This run uses the IHP SG13G2 PDK with a modified .lib file. The gates' delay, capacitance and power values were changed, so the results differ from those of the original IHP SG13G2. The other PDK files (.lef, .gds, wire RC) are unchanged.

## config.mk

```make
export PLATFORM = ihp-sg13g2
export DESIGN_NAME = gray_frame_tx
export DESIGN_NICKNAME = d
export VERILOG_FILES = /design/src/rtl/gray_frame_tx.sv
export SDC_FILE = /design/constraint.sdc
export NUM_CORES = 1
export LEC_CHECK = 0
export BUFFER_PORTS_ARGS = -buffer_cell sg13g2_buf_2
export CORE_MARGIN = 25
export CORE_UTILIZATION = 50
export CTS_CLUSTER_DIAMETER = 200
export DETAILED_ROUTE_END_ITERATION = 7
export GPL_TIMING_DRIVEN = 0
export HOLD_SLACK_MARGIN = 0.08
export LIB_FILES = /design/modified/sg13g2_stdcell_typ_1p20V_25C.lib
export PLACE_DENSITY = 0.75
export SLEW_MARGIN = 0
export SYNTH_ARGS = -nofsm -noshare
export SYNTH_HDL_FRONTEND = slang
export SYNTH_SLANG_ARGS = --single-unit
```

## constraint.sdc

```tcl
create_clock -name clk -period 2.5 [get_ports clk]
set_clock_uncertainty 0.1 [all_clocks]
set_input_delay 0.375 -clock clk [delete_from_list [all_inputs] [get_ports clk]]
set_output_delay 0.375 -clock clk [all_outputs]
set_load 0.1 [all_outputs]
```

## src/rtl/gray_frame_tx.sv

```systemverilog
// gray_frame_tx
//   Gray-level test-pattern source. Emits a 36-bit frame-size control word
//   on out1, then one frame of 8-bit pixels on out0 (Avalon-ST, sop/eop,
//   ready backpressure). It then idles for a programmable gap and repeats
//   while enabled. Configuration and status live on an Avalon-MM slave.
//
// Ports
//   clk, rst_n                 clock, asynchronous active-low reset
//   avs_s0_*                   register slave (addr 0 CTRL, 1 SIZE, 2 PAT, 3 STATUS)
//   aso_out0_*                 pixel stream (data/valid/ready/sop/eop)
//   aso_out1_data/valid        {width, height, 4'b0} control word strobe
//   frame_done                 one-cycle pulse after the eop beat is accepted
module gray_frame_tx #(
   parameter int unsigned W   = 960,
   parameter int unsigned H   = 540,
   parameter int unsigned GAP = 16
) (
   input  logic        clk,
   input  logic        rst_n,
   input  logic [1:0]  avs_s0_address,
   input  logic        avs_s0_write,
   input  logic [31:0] avs_s0_writedata,
   input  logic        avs_s0_read,
   output logic [31:0] avs_s0_readdata,
   output logic [7:0]  aso_out0_data,
   output logic        aso_out0_valid,
   input  logic        aso_out0_ready,
   output logic        aso_out0_startofpacket,
   output logic        aso_out0_endofpacket,
   output logic [35:0] aso_out1_data,
   output logic        aso_out1_valid,
   output logic        frame_done
);

   typedef enum logic [1:0] {S_IDLE, S_CTRL, S_PIX, S_GAP} state_t;

   state_t      state, state_nxt;

   // programmable registers
   logic        enable, oneshot, err;
   logic [1:0]  mode;
   logic [15:0] width, height, gap;
   logic [7:0]  value;
   logic [15:0] frame_count;

   // per-frame shadow copies, frozen while a frame is in flight
   logic [1:0]  s_mode;
   logic [15:0] s_width, s_height, s_gap;
   logic [7:0]  s_value;

   logic [15:0] x, y, gap_cnt;
   logic [7:0]  pix;
   logic        accept, last_x, last_y, eop_accept, size_bad, enter_ctrl;
   logic        wr_ctrl, wr_size, wr_pat;

   assign wr_ctrl    = avs_s0_write && (avs_s0_address == 2'd0);
   assign wr_size    = avs_s0_write && (avs_s0_address == 2'd1);
   assign wr_pat     = avs_s0_write && (avs_s0_address == 2'd2);
   assign size_bad   = (width == '0) || (height == '0);
   assign last_x     = (x == s_width - 16'd1);
   assign last_y     = (y == s_height - 16'd1);
   assign accept     = (state == S_PIX) && aso_out0_ready;
   assign eop_accept = accept && last_x && last_y;
   assign enter_ctrl = (state_nxt == S_CTRL) && (state != S_CTRL);

   // state register
   always_ff @(posedge clk or negedge rst_n) begin
      if (!rst_n) state <= S_IDLE;
      else        state <= state_nxt;
   end

   // next-state logic
   always_comb begin
      state_nxt = state;
      case (state)
         S_IDLE: if (enable && !size_bad) state_nxt = S_CTRL;
         S_CTRL: state_nxt = S_PIX;
         S_PIX: begin
            if (eop_accept) begin
               // a zero gap skips S_GAP; the oneshot auto-clear is not yet
               // visible in enable, so account for it here
               if (s_gap == '0) state_nxt = (enable && !oneshot) ? S_CTRL : S_IDLE;
               else             state_nxt = S_GAP;
            end
         end
         S_GAP: if (gap_cnt == 16'd1) state_nxt = enable ? S_CTRL : S_IDLE;
         default: state_nxt = S_IDLE;
      endcase
   end

   // pixel pattern from the current coordinates; x/y only move on acceptance
   always_comb begin
      pix = '0;
      case (s_mode)
         2'd0: pix = x[7:0] + frame_count[7:0];
         2'd1: pix = y[7:0];
         2'd2: pix = (x[3] ^ y[3]) ? 8'hFF : 8'h00;
         2'd3: pix = s_value;
         default: pix = '0;
      endcase
   end

   // outputs
   always_comb begin
      aso_out0_valid         = 1'b0;
      aso_out0_data          = '0;
      aso_out0_startofpacket = 1'b0;
      aso_out0_endofpacket   = 1'b0;
      aso_out1_valid         = 1'b0;
      aso_out1_data          = '0;
      case (state)
         S_CTRL: begin
            aso_out1_valid = 1'b1;
            aso_out1_data  = {s_width, s_height, 4'b0};
         end
         S_PIX: begin
            aso_out0_valid         = 1'b1;
            aso_out0_data          = pix;
            aso_out0_startofpacket = (x == '0) && (y == '0);
            aso_out0_endofpacket   = last_x && last_y;
         end
         default: ;
      endcase
   end

   // register file, status and readback
   always_ff @(posedge clk or negedge rst_n) begin
      if (!rst_n) begin
         enable          <= 1'b0;
         oneshot         <= 1'b0;
         mode            <= '0;
         width           <= 16'(W);
         height          <= 16'(H);
         value           <= '0;
         gap             <= 16'(GAP);
         err             <= 1'b0;
         frame_count     <= '0;
         frame_done      <= 1'b0;
         avs_s0_readdata <= '0;
      end else begin
         frame_done <= eop_accept;
         if (eop_accept) begin
            frame_count <= frame_count + 16'd1;
            if (oneshot) enable <= 1'b0;
         end
         // a CTRL write in the same cycle overrides the oneshot auto-clear
         if (wr_ctrl) begin
            enable  <= avs_s0_writedata[0];
            oneshot <= avs_s0_writedata[1];
            mode    <= avs_s0_writedata[3:2];
         end
         if (state == S_IDLE && enable && size_bad) err <= 1'b1;
         if (wr_size) begin
            width  <= avs_s0_writedata[15:0];
            height <= avs_s0_writedata[31:16];
            if (avs_s0_writedata[15:0] != '0 && avs_s0_writedata[31:16] != '0) err <= 1'b0;
         end
         if (wr_pat) begin
            value <= avs_s0_writedata[7:0];
            gap   <= avs_s0_writedata[31:16];
         end
         if (avs_s0_read) begin
            case (avs_s0_address)
               2'd0: avs_s0_readdata <= {28'b0, mode, oneshot, enable};
               2'd1: avs_s0_readdata <= {height, width};
               2'd2: avs_s0_readdata <= {gap, 8'b0, value};
               default: avs_s0_readdata <= {frame_count, 13'b0, err, (state != S_IDLE), enable};
            endcase
         end
      end
   end

   // frame datapath: shadows, coordinates, gap counter
   always_ff @(posedge clk or negedge rst_n) begin
      if (!rst_n) begin
         s_mode   <= '0;
         s_width  <= '0;
         s_height <= '0;
         s_gap    <= '0;
         s_value  <= '0;
         x        <= '0;
         y        <= '0;
         gap_cnt  <= '0;
      end else begin
         if (enter_ctrl) begin
            s_mode   <= mode;
            s_width  <= width;
            s_height <= height;
            s_gap    <= gap;
            s_value  <= value;
         end
         if (state == S_CTRL) begin
            x <= '0;
            y <= '0;
         end else if (accept) begin
            if (last_x) begin
               x <= '0;
               y <= y + 16'd1;
            end else begin
               x <= x + 16'd1;
            end
         end
         if (eop_accept)          gap_cnt <= s_gap;
         else if (state == S_GAP) gap_cnt <= gap_cnt - 16'd1;
      end
   end

endmodule

```

## ihp-sg13g2_excerpts/config.mk

```make
# Some lines of ihp-sg13g2/config.mk
# The design's config.mk overrides what is set with ?=.
export DONT_USE_CELLS += \
sg13g2_lgcp_1 \
sg13g2_sighold \
sg13g2_slgcp_1 \
sg13g2_dfrbp_2
export MIN_ROUTING_LAYER    ?= Metal2
export MAX_ROUTING_LAYER    ?= Metal5
```

## ihp-sg13g2_excerpts/tech.lef

```lef
# Some lines of ihp-sg13g2/lef/sg13g2_tech.lef
LAYER Metal1
  TYPE ROUTING ;
  DIRECTION HORIZONTAL ;
  PITCH 0.42 ;
  WIDTH 0.16 ;
END Metal1
LAYER Metal2
  TYPE ROUTING ;
  DIRECTION VERTICAL ;
  PITCH 0.48 ;
  WIDTH 0.20 ;
END Metal2
LAYER Metal3
  TYPE ROUTING ;
  DIRECTION HORIZONTAL ;
  PITCH 0.42 ;
  WIDTH 0.20 ;
END Metal3
LAYER Metal4
  TYPE ROUTING ;
  DIRECTION VERTICAL ;
  PITCH 0.48 ;
  WIDTH 0.20 ;
END Metal4
LAYER Metal5
  TYPE ROUTING ;
  DIRECTION HORIZONTAL ;
  PITCH 0.42 ;
  WIDTH 0.20 ;
END Metal5
# Some lines of ihp-sg13g2/lef/sg13g2_stdcell.lef
SITE CoreSite
  CLASS CORE ;
  SIZE 0.48 BY 3.78 ;
END CoreSite
```

## ihp-sg13g2_excerpts/setRC.tcl

```tcl
# Some lines of ihp-sg13g2/setRC.tcl
# kohm/um and pF/um, for estimates until the routed wires are extracted.
set_layer_rc -layer Metal2 -resistance 2.53519E-03 -capacitance 1.69121E-04
set_layer_rc -layer Metal3 -resistance 1.54329E-03 -capacitance 1.82832E-04
set_layer_rc -layer Metal4 -resistance 6.31424E-04 -capacitance 1.66454E-04
set_layer_rc -layer Metal5 -resistance 6.84051E-04 -capacitance 8.57431E-05
set_wire_rc -signal -resistance 2.07259E-03 -capacitance 1.73072E-04
set_wire_rc -clock -resistance 2.48603E-03 -capacitance 1.44812E-04
```

## ihp-sg13g2_excerpts/modified/cells.lib

```liberty
/* modified .lib: these are not the original PDK's values */
/* Excerpt of the modified library that the flow read. Cells: for some kinds of gate, the type with
   the most instances after synthesis of run 1. It also covers part of the worst setup path after
   synthesis of run 1. Some of that path's arcs have their delay table, with only the index points
   near the path's slews and loads. Where several tables fit an arc's edges, the slowest sets its
   delay; tables that set no delay on this path are left out. The other tables are samples, cut to
   their first index points. Everything else is left out. */
/* /design/modified/sg13g2_stdcell_typ_1p20V_25C.lib (modified) */
library (sg13g2_stdcell_typ_1p20V_25C) {
  delay_model : table_lookup;
  capacitive_load_unit (1,pf);
  leakage_power_unit : "1pW";
  time_unit : "1ns";
  voltage_unit : "1V";
  input_threshold_pct_fall : 50;
  input_threshold_pct_rise : 50;
  nom_voltage : 1.2;
  output_threshold_pct_fall : 50;
  output_threshold_pct_rise : 50;
  slew_lower_threshold_pct_fall : 20;
  slew_lower_threshold_pct_rise : 20;
  slew_upper_threshold_pct_fall : 80;
  slew_upper_threshold_pct_rise : 80;
  power_lut_template (POWER_7x7ds1) {
    variable_1 : input_transition_time;
    variable_2 : total_output_net_capacitance;
  }
  lu_table_template (TIMING_DELAY_7x7ds1) {
    variable_1 : input_net_transition;
    variable_2 : total_output_net_capacitance;
  }
  power_lut_template (passive_POWER_7x1ds1) {
    variable_1 : input_transition_time;
  }
  cell (sg13g2_a21oi_1) {
    area : 9.072;
    cell_leakage_power : 104.174;
    pin (Y) {
      direction : "output";
      function : "!((A1*A2)+B1)";
      timing () {
        related_pin : "A2";
        timing_sense : negative_unate;
        timing_type : combinational;
        cell_fall (TIMING_DELAY_7x7ds1) {
          index_1 ("0.0186, 0.0966");
          index_2 ("0.001, 0.0234");
          values ( \
            "0.0599052, 0.189393", \
            "0.0993595, 0.240549" \
          );
        }
      }
    }
    pin (A1) {
      direction : "input";
      capacitance : 0.002381;
    }
    pin (A2) {
      direction : "input";
      capacitance : 0.0024091;
    }
    pin (B1) {
      direction : "input";
      capacitance : 0.00227385;
    }
  }
  cell (sg13g2_and2_1) {
    area : 9.072;
    cell_leakage_power : 134.858;
    pin (X) {
      direction : "output";
      function : "(A*B)";
      timing () {
        related_pin : "A";
        timing_sense : positive_unate;
        timing_type : combinational;
        cell_rise (TIMING_DELAY_7x7ds1) {
          index_1 ("0.0186, 0.0966, 0.174");
          index_2 ("0.001, 0.0234");
          values ( \
            "0.0861867, 0.175607", \
            "0.128033, 0.218719", \
            "0.155494, 0.247254" \
          );
        }
      }
    }
    pin (A) {
      direction : "input";
      capacitance : 0.00244086;
    }
    pin (B) {
      direction : "input";
      capacitance : 0.00243468;
    }
  }
  cell (sg13g2_buf_1) {
    area : 7.2576;
    cell_leakage_power : 78.3251;
    pin (X) {
      direction : "output";
      function : "A";
      timing () {
        related_pin : "A";
        timing_sense : positive_unate;
        timing_type : combinational;
        cell_rise (TIMING_DELAY_7x7ds1) {
          index_1 ("0.0186, 0.0966, 0.174");
          index_2 ("0.001, 0.0234, 0.039");
          values ( \
            "0.0516889, 0.119928, 0.165247", \
            "0.0862933, 0.155197, 0.20059", \
            "0.10794, 0.17761, 0.222917" \
          );
        }
      }
    }
    pin (A) {
      direction : "input";
      capacitance : 0.00158437;
    }
  }
  cell (sg13g2_dfrbpq_1) {
    area : 48.9888;
    cell_leakage_power : 387.992;
    pin (Q) {
      direction : "output";
      function : "IQ";
      timing () {
        related_pin : "CLK";
        timing_sense : non_unate;
        timing_type : rising_edge;
        cell_rise (TIMING_DELAY_7x7ds1) {
          index_1 ("0.0186, 0.0966");
          index_2 ("0.001, 0.0234");
          values ( \
            "0.217274, 0.307963", \
            "0.269497, 0.360986" \
          );
        }
      }
    }
    pin (CLK) {
      direction : "input";
      capacitance : 0.00191108;
      internal_power () {
        rise_power (passive_POWER_7x1ds1) {
          index_1 ("0.0186, 0.0966");
          values ( \
            "0.0113782, 0.0109803" \
          );
        }
      }
    }
    pin (D) {
      direction : "input";
      capacitance : 0.000979538;
    }
    pin (RESET_B) {
      direction : "input";
      capacitance : 0.0035098;
    }
    ff (IQ,IQN) {
      clear : "RESET_B'";
      clocked_on : "CLK";
      next_state : "D";
    }
  }
  cell (sg13g2_inv_1) {
    area : 5.4432;
    cell_leakage_power : 44.1022;
    pin (Y) {
      direction : "output";
      function : "!(A)";
      timing () {
        related_pin : "A";
        timing_sense : negative_unate;
        timing_type : combinational;
        cell_rise (TIMING_DELAY_7x7ds1) {
          index_1 ("0.0186, 0.0966");
          index_2 ("0.001, 0.0234");
          values ( \
            "0.0248833, 0.102725", \
            "0.0481984, 0.154129" \
          );
        }
      }
    }
    pin (A) {
      direction : "input";
      capacitance : 0.00217926;
    }
  }
  cell (sg13g2_mux2_1) {
    area : 18.144;
    cell_leakage_power : 152.73;
    pin (X) {
      direction : "output";
      function : "(!S*A0)+(S*A1)";
      timing () {
        related_pin : "A0";
        timing_sense : positive_unate;
        timing_type : combinational;
        cell_rise (TIMING_DELAY_7x7ds1) {
          index_1 ("0.0186, 0.0966, 0.174");
          index_2 ("0.001, 0.0234, 0.039");
          values ( \
            "0.0847611, 0.160528, 0.208152", \
            "0.122863, 0.198986, 0.246714", \
            "0.14879, 0.225872, 0.273753" \
          );
        }
      }
      internal_power () {
        related_pin : "S";
        rise_power (POWER_7x7ds1) {
          index_1 ("0.0186, 0.0966, 0.174");
          index_2 ("0.001, 0.0234");
          values ( \
            "0.0172459, 0.017969", \
            "0.0170723, 0.0177588", \
            "0.017013, 0.017565" \
          );
        }
      }
    }
    pin (A0) {
      direction : "input";
      capacitance : 0.00219663;
    }
    pin (A1) {
      direction : "input";
      capacitance : 0.00227884;
    }
    pin (S) {
      direction : "input";
      capacitance : 0.00398974;
    }
  }
  cell (sg13g2_nand2_1) {
    area : 7.2576;
    cell_leakage_power : 74.746;
    pin (Y) {
      direction : "output";
      function : "!(A*B)";
      timing () {
        related_pin : "A";
        timing_sense : negative_unate;
        timing_type : combinational;
        cell_rise (TIMING_DELAY_7x7ds1) {
          index_1 ("0.0186, 0.0966");
          index_2 ("0.001, 0.0234, 0.039");
          values ( \
            "0.0304421, 0.116393, 0.174329", \
            "0.0585655, 0.173547, 0.23355" \
          );
        }
      }
    }
    pin (A) {
      direction : "input";
      capacitance : 0.00245304;
    }
    pin (B) {
      direction : "input";
      capacitance : 0.0025314;
    }
  }
  cell (sg13g2_nor2_1) {
    area : 7.2576;
    cell_leakage_power : 41.4618;
    pin (Y) {
      direction : "output";
      function : "!(A+B)";
      timing () {
        related_pin : "B";
        timing_sense : negative_unate;
        timing_type : combinational;
        cell_fall (TIMING_DELAY_7x7ds1) {
          index_1 ("0.0186, 0.0966");
          index_2 ("0.001, 0.0234");
          values ( \
            "0.0267652, 0.0899635", \
            "0.0526997, 0.146133" \
          );
        }
      }
    }
    pin (A) {
      direction : "input";
      capacitance : 0.00270621;
    }
    pin (B) {
      direction : "input";
      capacitance : 0.00259796;
    }
  }
  cell (sg13g2_o21ai_1) {
    area : 9.072;
    cell_leakage_power : 81.0496;
    pin (Y) {
      direction : "output";
      function : "!((A1+A2)*B1)";
      timing () {
        related_pin : "A1";
        timing_sense : negative_unate;
        timing_type : combinational;
        cell_rise (TIMING_DELAY_7x7ds1) {
          index_1 ("0.0186, 0.0966");
          index_2 ("0.001, 0.0234, 0.039");
          values ( \
            "0.0594889, 0.199028, 0.294576", \
            "0.08486, 0.227868, 0.323668" \
          );
        }
      }
      internal_power () {
        related_pin : "B1";
        rise_power (POWER_7x7ds1) {
          index_1 ("0.0186, 0.0966, 0.174");
          index_2 ("0.001, 0.0234");
          values ( \
            "0.00315884, 0.00411675", \
            "0.00287277, 0.00367651", \
            "0.00314934, 0.00340669" \
          );
        }
      }
    }
    pin (A1) {
      direction : "input";
      capacitance : 0.00232637;
    }
    pin (A2) {
      direction : "input";
      capacitance : 0.00230501;
    }
    pin (B1) {
      direction : "input";
      capacitance : 0.00221464;
    }
  }
  cell (sg13g2_or2_1) {
    area : 9.072;
    cell_leakage_power : 79.2775;
    pin (X) {
      direction : "output";
      function : "(A+B)";
      timing () {
        related_pin : "A";
        timing_sense : positive_unate;
        timing_type : combinational;
        cell_rise (TIMING_DELAY_7x7ds1) {
          index_1 ("0.0186, 0.0966");
          index_2 ("0.001, 0.0234");
          values ( \
            "0.0755314, 0.163937", \
            "0.125331, 0.214438" \
          );
        }
      }
    }
    pin (A) {
      direction : "input";
      capacitance : 0.00190094;
    }
    pin (B) {
      direction : "input";
      capacitance : 0.00176878;
    }
  }
  cell (sg13g2_tielo) {
    area : 7.2576;
    cell_leakage_power : 30.6594;
    pin (L_LO) {
      direction : "output";
      function : "0";
    }
  }
  cell (sg13g2_xnor2_1) {
    area : 14.5152;
    cell_leakage_power : 126.599;
    pin (Y) {
      direction : "output";
      function : "!(A^B)";
    }
    pin (A) {
      direction : "input";
      capacitance : 0.00528448;
    }
    pin (B) {
      direction : "input";
      capacitance : 0.00478301;
    }
  }
  cell (sg13g2_xor2_1) {
    area : 14.5152;
    pin (X) {
      direction : "output";
      function : "(A^B)";
      timing () {
        related_pin : "B";
        timing_sense : positive_unate;
        timing_type : combinational;
        when : "!A";
        cell_rise (TIMING_DELAY_7x7ds1) {
          index_1 ("0.0186, 0.0966");
          index_2 ("0.001, 0.0234");
          values ( \
            "0.0673729, 0.183012", \
            "0.0955584, 0.213152" \
          );
        }
      }
    }
    pin (A) {
      direction : "input";
      capacitance : 0.00540055;
    }
    pin (B) {
      direction : "input";
      capacitance : 0.00482747;
    }
  }
}
```

The following results are with the modified .lib, not the original.
Word level (Yosys, flattened, before mapping)
Cells that the tools add are included.
Word-level totals
  bits in registers: 218
  output and inout bits: 81
Operators by class
  $add $sub $neg: 7
  eq/ne operators: 13
  muxes and demuxes: 30
  bitwise operators: 1
  reductions and logical operators: 35
Operator list (number)
  $mux W16: 8
  $pmux W32 S3: 1
  $logic_not A16 Y1: 5
  $add A16 B1 Y16 const B: 3
  $sub A16 B1 Y16 const B: 3
  $mux W36: 1
  $eq A16 B16 Y1: 2
  $pmux W8 S4: 1
  $reduce_bool A16 Y1: 2
  $eq A16 B1 Y1 const B: 1
  $mux W8: 2
  $logic_and A1 B1 Y1: 14
  $mux W1: 12
  $reduce_bool A2 Y1: 6
  $eq A2 B2 Y1 const B: 5
  $add A8 B8 Y8: 1
  $eq A2 B1 Y1 const B: 4
  $mux W2: 4
  $pmux W2 S4: 1
  $logic_not A2 Y1: 3
  $reduce_and A2 Y1: 2
  $logic_not A1 Y1: 2
  $ne A2 B1 Y1 const B: 1
  $logic_or A1 B1 Y1: 1
  $xor A1 B1 Y1: 1

Longest topological paths before layout
Gate-level depths: netlist of run 1.
  word-level depth: 8
  gate-level depth with buffers: 15
  depth with buffers taken out: 9

Worst setup path after synthesis of run 1
No wires, ideal clock.
  kind: reg-to-output
  start point: reg frame_count[0]
  end point: out aso_out0_data[3]
  arrival: 2.875 ns
  data required time: 2.025 ns
  slack: -0.850 ns
  cell stages (with the launch flop): 12
  buffers on the path: 2
  cells stage by stage: dfrbpq_1 > buf_1 > and2_1 > buf_1 > a21o_1 > a21oi_1 > nor2_1 > xor2_1 > mux2_1 > mux2_1 > nor2_1 > nor4_1
Between the ends
  cells in the longest elaborated chain, start to end: 3
Ends and longest elaborated chain
  from (decl): RTL line 44  | logic [15:0] frame_count;
  from (signal assigned): RTL line 143  | frame_count <= frame_count + 16'd1;
  $add A8 B8 Y8: RTL line 95  | 2'd0: pix = x[7:0] + frame_count[7:0];
  $pmux W8 S4: RTL line 94  | case (s_mode)
  $mux W8: RTL line 111  | case (state)
  to (decl): RTL line 25  | output logic [7:0] aso_out0_data,
Every way passes these cells.

Worst setup path after layout of run 1
  start point: reg s_width[2]
  end point: reg s_gap[15]
Between the ends
  cells in the longest elaborated chain, start to end: 8
Ends and longest elaborated chain
  from (decl): RTL line 48  | logic [15:0] s_width, s_height, s_gap;
  from (signal assigned): RTL line 187  | s_width <= width;
  $sub A16 B1 Y16: RTL line 60  | assign last_x = (x == s_width - 16'd1);
  $eq A16 B16 Y1: RTL line 60
  $logic_and A1 B1 Y1 (2 in series): RTL line 63  | assign eop_accept = accept && last_x && last_y;
  $mux W2: RTL line 79  | if (eop_accept) begin
  $pmux W2 S4: RTL line 75  | case (state)
  via state_nxt[0]: RTL line 37  | state_t state, state_nxt;
  $eq A2 B1 Y1: RTL line 64  | assign enter_ctrl = (state_nxt == S_CTRL) && (state != S_CTRL);
  $logic_and A1 B1 Y1: RTL line 64
  to (signal assigned): RTL line 189  | s_gap <= gap;
  to (decl): RTL line 48
The timed path passes the listed nets, and every way through them passes these cells.
A chain may end at the register's enable or synchronous reset.

The excerpt's cells in the synthesized netlist of run 1
Cells by type
  dfrbpq_1: number 218, area of all instances 10679.6 µm²
  mux2_1: number 143, area of all instances 2594.6 µm²
  buf_1: number 116, area of all instances 841.9 µm²
  o21ai_1: number 107, area of all instances 970.7 µm²
  nand2_1: number 76, area of all instances 551.6 µm²
  nor2_1: number 75, area of all instances 544.3 µm²
  and2_1: number 63, area of all instances 571.5 µm²
  a21oi_1: number 52, area of all instances 471.7 µm²
  inv_1: number 43, area of all instances 234.1 µm²
  xnor2_1: number 41, area of all instances 595.1 µm²
  xor2_1: number 19, area of all instances 275.8 µm²
  or2_1: number 10, area of all instances 90.7 µm²
  tielo: number 1, area of all instances 7.3 µm²
  other types (23): number 305, area of all instances 3545.9 µm²
  total: number 1269, area of all instances 21974.8 µm²

Cell delays on the worst setup path before layout of run 1
No wires, ideal clock.
Launch
  kind: reg-to-output
  clock arrival at the launching flip-flop: 0.0000 ns
Arc by arc
  dfrbpq_1: timing arc CLK to Q, edges rise to rise, input transition 0.0000 ns, load 0.0016 pF, arc delay 0.2073 ns, arrival at the output 0.2073 ns
  buf_1: timing arc A to X, edges rise to rise, input transition 0.0271 ns, load 0.0266 pF, arc delay 0.1330 ns, arrival at the output 0.3403 ns
  and2_1: timing arc A to X, edges rise to rise, input transition 0.1212 ns, load 0.0016 pF, arc delay 0.1392 ns, arrival at the output 0.4795 ns
  buf_1: timing arc A to X, edges rise to rise, input transition 0.0321 ns, load 0.0124 pF, arc delay 0.0924 ns, arrival at the output 0.5719 ns
  a21o_1: timing arc A2 to X, edges rise to rise, input transition 0.0627 ns, load 0.0104 pF, arc delay 0.1826 ns, arrival at the output 0.7545 ns
  a21oi_1: timing arc A2 to Y, edges rise to fall, input transition 0.0784 ns, load 0.0025 pF, arc delay 0.0996 ns, arrival at the output 0.8542 ns
  nor2_1: timing arc B to Y, edges fall to rise, input transition 0.0754 ns, load 0.0049 pF, arc delay 0.0936 ns, arrival at the output 0.9478 ns
  xor2_1: timing arc B to X, edges rise to rise, input transition 0.0842 ns, load 0.0072 pF, arc delay 0.1235 ns, arrival at the output 1.0713 ns
  mux2_1: timing arc A1 to X, edges rise to rise, input transition 0.0837 ns, load 0.0022 pF, arc delay 0.1150 ns, arrival at the output 1.1864 ns
  mux2_1: timing arc A0 to X, edges rise to rise, input transition 0.0345 ns, load 0.0027 pF, arc delay 0.0982 ns, arrival at the output 1.2845 ns
  nor2_1: timing arc B to Y, edges rise to fall, input transition 0.0351 ns, load 0.0026 pF, arc delay 0.0373 ns, arrival at the output 1.3219 ns
  nor4_1: timing arc C to Y, edges fall to rise, input transition 0.0449 ns, load 0.1000 pF, arc delay 1.5528 ns, arrival at the output 2.8747 ns
At the end point
  arrival: 2.8747 ns
  data required time: 2.0250 ns
  slack: -0.8497 ns

The following results are with the modified .lib, not the original.
==> results of run 1 <==
-- metrics by stage --
stage | std cells | hold WS (ns) | TNS (ns) | worst slack, ns
after floorplan | 1272 | 0.231 | -0.460 | -0.218
after global placement | 1385 | 0.243 | -145.37 | -0.575
after detailed placement | 1493 | 0.250 | -83.97 | -1.12
after CTS | 1605 | 0.138 | -10.23 | -0.207
after global routing | 1662 | 0.137 | -33.87 | -0.414
final | 1662 | 0.162 | -17.19 | -0.261
-- synthesized netlist by cell type, drive strengths merged --
master	instances	area (um2)
buf	148	1320
nand2b	22	205
inv	43	234
xor2	19	276
nand2	76	552
and2	63	572
or3	7	88.9
xnor2	41	595
a21oi	52	472
and4	11	160
nor2b	25	227
a221oi	10	145
or2	11	102
a21o	4	50.8
mux4	2	76.2
nor3	25	241
nor4	58	708
mux2	143	2590
tielo	1	7.26
nand3b	5	63.5
o21ai	107	971
and3	7	88.9
or4	3	43.5
dfrbpq	218	10700
nand3	30	272
nand4	31	337
a22oi	32	347
nor2	75	544
-- worst max-delay path by stage --
stage	startpoint	endpoint	slack, ns
3_5_place_dp	s_width[1]	s_gap[0]	-1.12
2_1_floorplan	x[2]	aso_out0_data[7]	-0.22
4_1_cts	s_width[0]	s_gap[13]	-0.21
5_1_grt	s_width[2]	s_gap[11]	-0.41
6_report	s_width[2]	s_gap[15]	-0.26
3_3_place_gp	rst_n	x[7]	-0.57
-- registers in the layout, indices dropped and copies added, names as in the netlist, 2 cells and up --
| signal | count |
|---|---|
| s_value | 8 |
| value | 8 |
| x | 16 |
| frame_count | 16 |
| gap_cnt | 16 |
| s_mode | 2 |
| state | 2 |
| s_height | 16 |
| mode | 2 |
| s_gap | 16 |
| gap | 16 |
| height | 16 |
| y | 16 |
| width | 16 |
| avs_s0_readdata | 32 |
| s_width | 16 |
-- power by group --
| group | switching (mW) | internal [mW] | total [mW] |
|---|---|---|---|
| Clock | 0.824 | 2.68 | 3.50 |
| Combinational | 0.908 | 1.29 | 2.20 |
| Sequential | 0.254 | 5.50 | 5.75 |
-- routing by layer --
layer / vias to the layer above / part of all wire
Metal5: - / 0.00026
Metal4: 6 / 0.098
Metal3: 709 / 0.41
Metal2: 5636 / 0.49
Metal1: 5364 / -
-- cells by family (layout without fill, tap and decap cells) --
group	after synthesis	in the layout
XOR/XNOR	60	60
AO/OA/AOI/OAI	205	205
other	1	4
AND/OR/NAND/NOR	449	449
flip-flops	218	218
buffers and inverters	191	581
multiplexers	145	145
-- critical path, stage by stage (launching register included) --
cell and delay (ns):
dfrbpq_1 0.24, buf_8 0.09, nor4_2 0.17, buf_8 0.13, buf_16 0.07, nand4_1 0.10
buf_4 0.12, or3_1 0.17, a22oi_1 0.15, nand4_1 0.14, buf_2 0.15, nor4_2 0.14
or2_2 0.18, nand2b_2 0.06, buf_8 0.09, buf_1 0.09, buf_2 0.09, buf_8 0.09
buf_16 0.08, mux2_1 0.14
-- placed cells by master (no fill, tap or decap), types with 30 or more instances in the layout --
master / n
buf_2: 137
inv_1: 41
nand2_1: 64
nor4_1: 40
buf_8: 59
mux2_1: 143
o21ai_1: 107
xnor2_1: 41
nand4_1: 31
nand3_1: 30
dfrbpq_1: 211
buf_1: 267
nor2_1: 63
a22oi_1: 32
a21oi_1: 42
buf_16: 62
and2_1: 60
-- timing repair --
| action | in CTS | in global routing |
|---|---|---|
| setup endpoints to repair | 140 | 152 |
| pin swaps | 74 | 74 |
| setup buffers | 89 | 77 |
| hold endpoints to repair | 0 | 0 |
| resized for setup | 184 | 136 |
-- layout make-up --
cell class              instances  area [um2]  area share
repair buffers                369        4540       0.159
multi-input cells             859       10100       0.352
clock buffers                  34        1430      0.0501
tie cells                       4        29.0     0.00102
plain buffers                 135        1600      0.0560
inverters                      43         238     0.00831
flip-flops and latches        218       10700       0.374
==> results by group, run 1 <==
Drt
  – DR DRC count: 0
  – Post-DR vias/cell: a little over 7
  – WL final: 61.6 mm
  – Drt wl/cell: 37.1 um
  – Metal2 WL: 30.4 mm
  – WL Metal4: about 6.0 mm
  – Antenna Nets Post-Route: 0
  – DRT iter0 DRCs: 1,112
  – Vias post-DR: between 10k and 15k
  – First-pass DRT Iterations: 5
  – Routed wire length on Metal3: 25.1 mm

Run status
  – Violations in the final reports: setup timing
  – Status: finished, violations left

Placement
  – Dpl hpwl: 44.4 mm
  – Port Buf Inserts: 113
  – Cell Area, Placed: 23,900 um2
  – Placer congestion estimate: 0.506

Synthesis
  – Synthesized cell area: between 20,000 and 25,000 um2
  – Fraction of the mapped netlist area in simple logic gates: 0.191
  – Post-Syn Instances: between 1k and 1.5k
  – Distinct cells, synth: 36
  – Ys Warns: 1
  – Combinational family with the most area after synthesis: simple AND/OR/NAND/NOR gates
  – Post-synthesis mux area share: 0.122
  – Syn_area_per_cell: 17.3 um2
  – XOR/XNOR share of the synthesized area: 0.0396
  – Post-synthesis compound-gate area fraction: 0.0904
  – Register bit total from synthesis: 218
  – Seq/Total Area, Yosys: 0.486

Setup path
  – Critical Path RT: 2.52 ns
  – R2R depth: 19
  – WP data arrival: 2.78 ns
  – R2R Setup Slk: -0.26 ns
  – CP Capture Type: flip-flop
  – CP Max Fanout: 8
  – Reg2Reg Launch Point: s_width[2]
  – CP Launch Type: flip-flop
  – Setup CP Type: reg2reg
  – Reg-to-reg endpoint: s_gap[15]

Timing
  – Slew margin rel.: 0.824
  – F_max: around 360 MHz
  – Tcrit/Tclk final: 1.10
  – Fin. Hold Viols: 0
  – Worst Tran Pin Value: between 0.4 and 0.5 ns
  – Setup violators final: 109
  – Max-slew violations: 0
  – RSZ-0062 raised after global routing: true
  – Setup ws final: -0.261 ns
  – Pins over their fanout limit: 0
  – Post-layout minimum cycle time: between 2 and 3 ns

Final layout
  – Core Util, Final: 0.659
  – Share of cells above drive strength 1: 0.211
  – Post-route cell area: 28,600 um2
  – Area grow syn2layout: 30.1%
  – Number of fill cells: 1,926
  – Fin nets: 1,702
  – Diode count: 0

CTS
  – Root buf cell: buf_8
  – Clock-pin transition on the worst setup and hold timing paths: roughly 0.03 ns
  – Hold Buf Count CTS: 0
  – TritonCTS clock tree: built
  – Latest clock arrival within the worst-skew pair: a little under 0.3 ns
  – Clk sinks: around 220
  – Htree depth: 2
  – Clock buffer depth: 3
  – Num CTS Buffers: 33

Global route
  – GR Layer Usage Metal2: 0.278
  – Antenna violations before repair: 0
  – GR Layer Usage Metal4: 0.0125
  – Largest net degree at the start of global routing: 9
  – Metal3 global-route usage: 0.163
  – First-pass GRT wire length: about 85 mm
  – Vias in the first global route: between 10k and 15k
  – Total grt overflow: 0
  – Busiest grt layer: Metal2
  – GRT Overall Usage: 0.110

Floorplan
  – Core Area: 43,400 um2
  – Top Ports: 120
  – Starting Density: 0.506
  – DIE AREA: 67,400 um2
  – Num rows: 55
  – Die height: 260 um
  – Tap cells: 0
  – Die width: 260 um

Hold path
  – Hold Path End: width[9]
  – Hold path depth: 2
  – Hold Path Origin: avs_s0_writedata[9]
  – Worst min path class: in2reg

Job
  – Max_cap viols: 0

Power and ir drop
  – Total power: between 10 and 15 mW
  – LEAKAGE: 716 nW
  – Max IR drop VDD: between 8 and 9 mV
  – PwrDens: between 400 and 500 nW/um2
Note: power is estimated with default switching activity, not from simulation.
==> run 2: changes to the inputs <==
--- a/config.mk
+++ b/config.mk
@@ -5,15 +5,15 @@
 export SDC_FILE = /design/constraint.sdc
 export NUM_CORES = 1
 export LEC_CHECK = 0
-export BUFFER_PORTS_ARGS = -buffer_cell sg13g2_buf_2
 export CORE_MARGIN = 25
 export CORE_UTILIZATION = 50
 export CTS_CLUSTER_DIAMETER = 200
 export DETAILED_ROUTE_END_ITERATION = 7
+export DONT_BUFFER_PORTS = 1
 export GPL_TIMING_DRIVEN = 0
 export HOLD_SLACK_MARGIN = 0.08
 export LIB_FILES = /design/modified/sg13g2_stdcell_typ_1p20V_25C.lib
-export PLACE_DENSITY = 0.75
+export PLACE_DENSITY = 0.72
 export SLEW_MARGIN = 0
 export SYNTH_ARGS = -nofsm -noshare
 export SYNTH_HDL_FRONTEND = slang
The following results are with the modified .lib, not the original.
==> results by group, run 2 (synthesis gave the netlist of run 1 again) <==
Setup path
  – CP Max Fanout: 5
  – WP data arrival: 2.79 ns
  – Worst-path cell chain: buf_8 -> buf_16 -> buf_2 -> and2_1 -> a221oi_1 -> nor4_2 -> nand2_1 -> nand2_2 -> o21ai_1 -> a21oi_2 -> nand2b_1 -> nand3_1
  – Worst path top cell family by delay: simple AND/OR/NAND/NOR gates
  – CP Capture Type: output pin
  – Critical Path RT: between 2 and 2.5 ns
  – Setup CP Type: reg2out
  – CP bufs+invs: 3
  – CP Launch Type: flip-flop
  – Worst path slowest cell: nand3_1
  – Worst stage delay on the critical path: 1.02 ns

Timing
  – TNS Setup: -32.96 ns
  – Tcrit/Tclk final: 1.31
  – Slew margin rel.: 0.485
  – F_max: 306 MHz
  – Post-layout minimum cycle time: 3.27 ns
  – Setup ws final: -0.767 ns
  – Max-slew violations: 0
  – Worst Tran Pin Value: 1.29 ns
  – RSZ-0062 raised after global routing: true
  – Pins over their fanout limit: 0
  – Setup violators final: 131
  – Fin. Hold Viols: 0

Job
  – Max_cap viols: 0

Drt
  – Antenna Nets Post-Route: 0
  – Drt wl/cell: 38.9 um
  – DRT iter0 DRCs: 1,012
  – Vias post-DR: 10.8k
  – Metal2 WL: between 30 and 40 mm
  – WL final: 58.4 mm
  – First-pass DRT Iterations: 5
  – DR DRC count: 0
  – Routed wire length on Metal3: 24.1 mm
  – Post-DR vias/cell: between 7 and 8
  – WL Metal4: 4.24 mm

Floorplan
  – Tap cells: 0
  – Num rows: between 50 and 60
  – Top Ports: 120
  – Core Area: 43,400 um2
  – Starting Density: 0.506
  – DIE AREA: 67,400 um2
  – Die height: 260 um
  – Die width: 260 um

CTS
  – Latest clock arrival within the worst-skew pair: 0.29 ns
  – Htree depth: 2
  – Num CTS Buffers: 33
  – Clk sinks: 218
  – Root buf cell: buf_8
  – TritonCTS clock tree: built
  – Clock buffer depth: 3
  – Clock-pin transition on the worst setup and hold timing paths: 0.03 ns

Final layout
  – Core Util, Final: 0.632
  – Most frequent cells in the layout: dfrbpq_1, buf_1, mux2_1
  – Max FFs per register: 32
  – Share of cells above drive strength 1: 0.189
  – Largest reg by FF count: avs_s0_readdata
  – Area of the multi-input gates: between 10,000 and 15,000 um2
  – Register Area: 10,700 um2
  – Number of fill cells: between 1.5k and 2k
  – Area grow syn2layout: 24.9%
  – Fin nets: 1,537
  – Most common cell after layout, fill and taps aside: dfrbpq_1

Global route
  – Antenna violations before repair: 1
  – Largest net degree at the start of global routing: 219
  – Total grt overflow: 0
  – Vias in the first global route: ~10k
  – First-pass GRT wire length: 81.6 mm
  – GRT Overall Usage: 0.106

Placement
  – Placer congestion estimate: 0.517
  – Port Buf Inserts: 0
  – Dpl hpwl: 40.9 mm
  – Pre-CTS WS: -1.17 ns

Run status
  – Violations in the final reports: setup timing
  – Status: finished, violations left

Power and ir drop
  – PwrDens: 407 nW/um2
  – LEAKAGE: 742 nW
  – Max IR drop VDD: 6.17 mV

Hold path
  – Worst min path class: in2reg
-- run 2: cell count changes in the layout (fill, tap and decap cells not counted), sizes merged --
cell         previous run  this run
dlygate4sd3             0         8
buf                   538       365
antennanp               0         3
-- run 2: timing repair --
action,4_1_cts,5_1_grt
pin swaps,90,61
resized for setup,227,131
setup endpoints to repair,159,155
endpoints found under the hold margin,9,0
setup buffers,102,52
hold buffers,8,0
-- run 2: worst register-to-register path: cells and delay by family, from the launching register on --
| family | cells | stage delay [ns] |
|---|---|---|
| and+or+nand+nor | 7 | 1.11 |
| DFF | 1 | 0.24 |
| buffers and inverters | 10 | 0.89 |
| muxes | 2 | 0.37 |
-- run 2: layout make-up --
type | count | share of cell area
inverter | 43 | 0.00906
buffer | 135 | 0.0595
timing repair buffer | 204 | 0.118
tie | 4 | 0.00106
multi-input combinational | 859 | 0.370
clock buffer | 34 | 0.0522
sequential | 218 | 0.390
antenna | 3 | 0.000595
-- run 2: through the flow --
stage | std cells | total power [mW] | area (um2) | hold slack [ns]
finish | 1500 | 11.2 | 27400 | 0.138
global route | 1500 | 11.4 | 27400 | 0.110
detailed placement | 1342 | 7.35 | 22600 | 0.246
CTS | 1470 | 11.1 | 26600 | 0.118
floorplan | 1272 | 7.01 | 22100 | 0.231
global placement | 1272 | 7.29 | 22100 | 0.243
-- run 2: layer usage --
| metal | track usage | part of all wire | vias up |
|---|---|---|---|
| Metal1 | - | - | 5046 |
| Metal2 | 0.269 | 0.51 | 5247 |
| Metal3 | 0.158 | 0.41 | 541 |
| Metal4 | 0.0109 | 0.073 | 10 |
| Metal5 | 0 | 0.00087 | - |
-- run 2: report_power, final --
part           internal (mW)  switching [mW]
registers               5.50           0.481
clock network           2.68           0.812
logic                   1.12           0.579
-- run 2: path summary, 6_finish.rpt --
| path | startpoint | end | slack [ns] | cells past startpoint |
|---|---|---|---|---|
| setup / recovery | x[1] | aso_out0_data[7] | -0.77 | 12 |
| hold / removal | avs_s0_writedata[10] | width[10] | 0.14 | 1 |
| min in group asynchronous | rst_n | avs_s0_readdata[20] | 0.16 | 0 |
| setup reg to reg | s_width[2] | s_value[4] | -0.38 | 19 |
| max in group asynchronous | rst_n | avs_s0_readdata[10] | 1.90 | 0 |
| hold reg to reg | width[7] | width[7] | 0.27 | 2 |
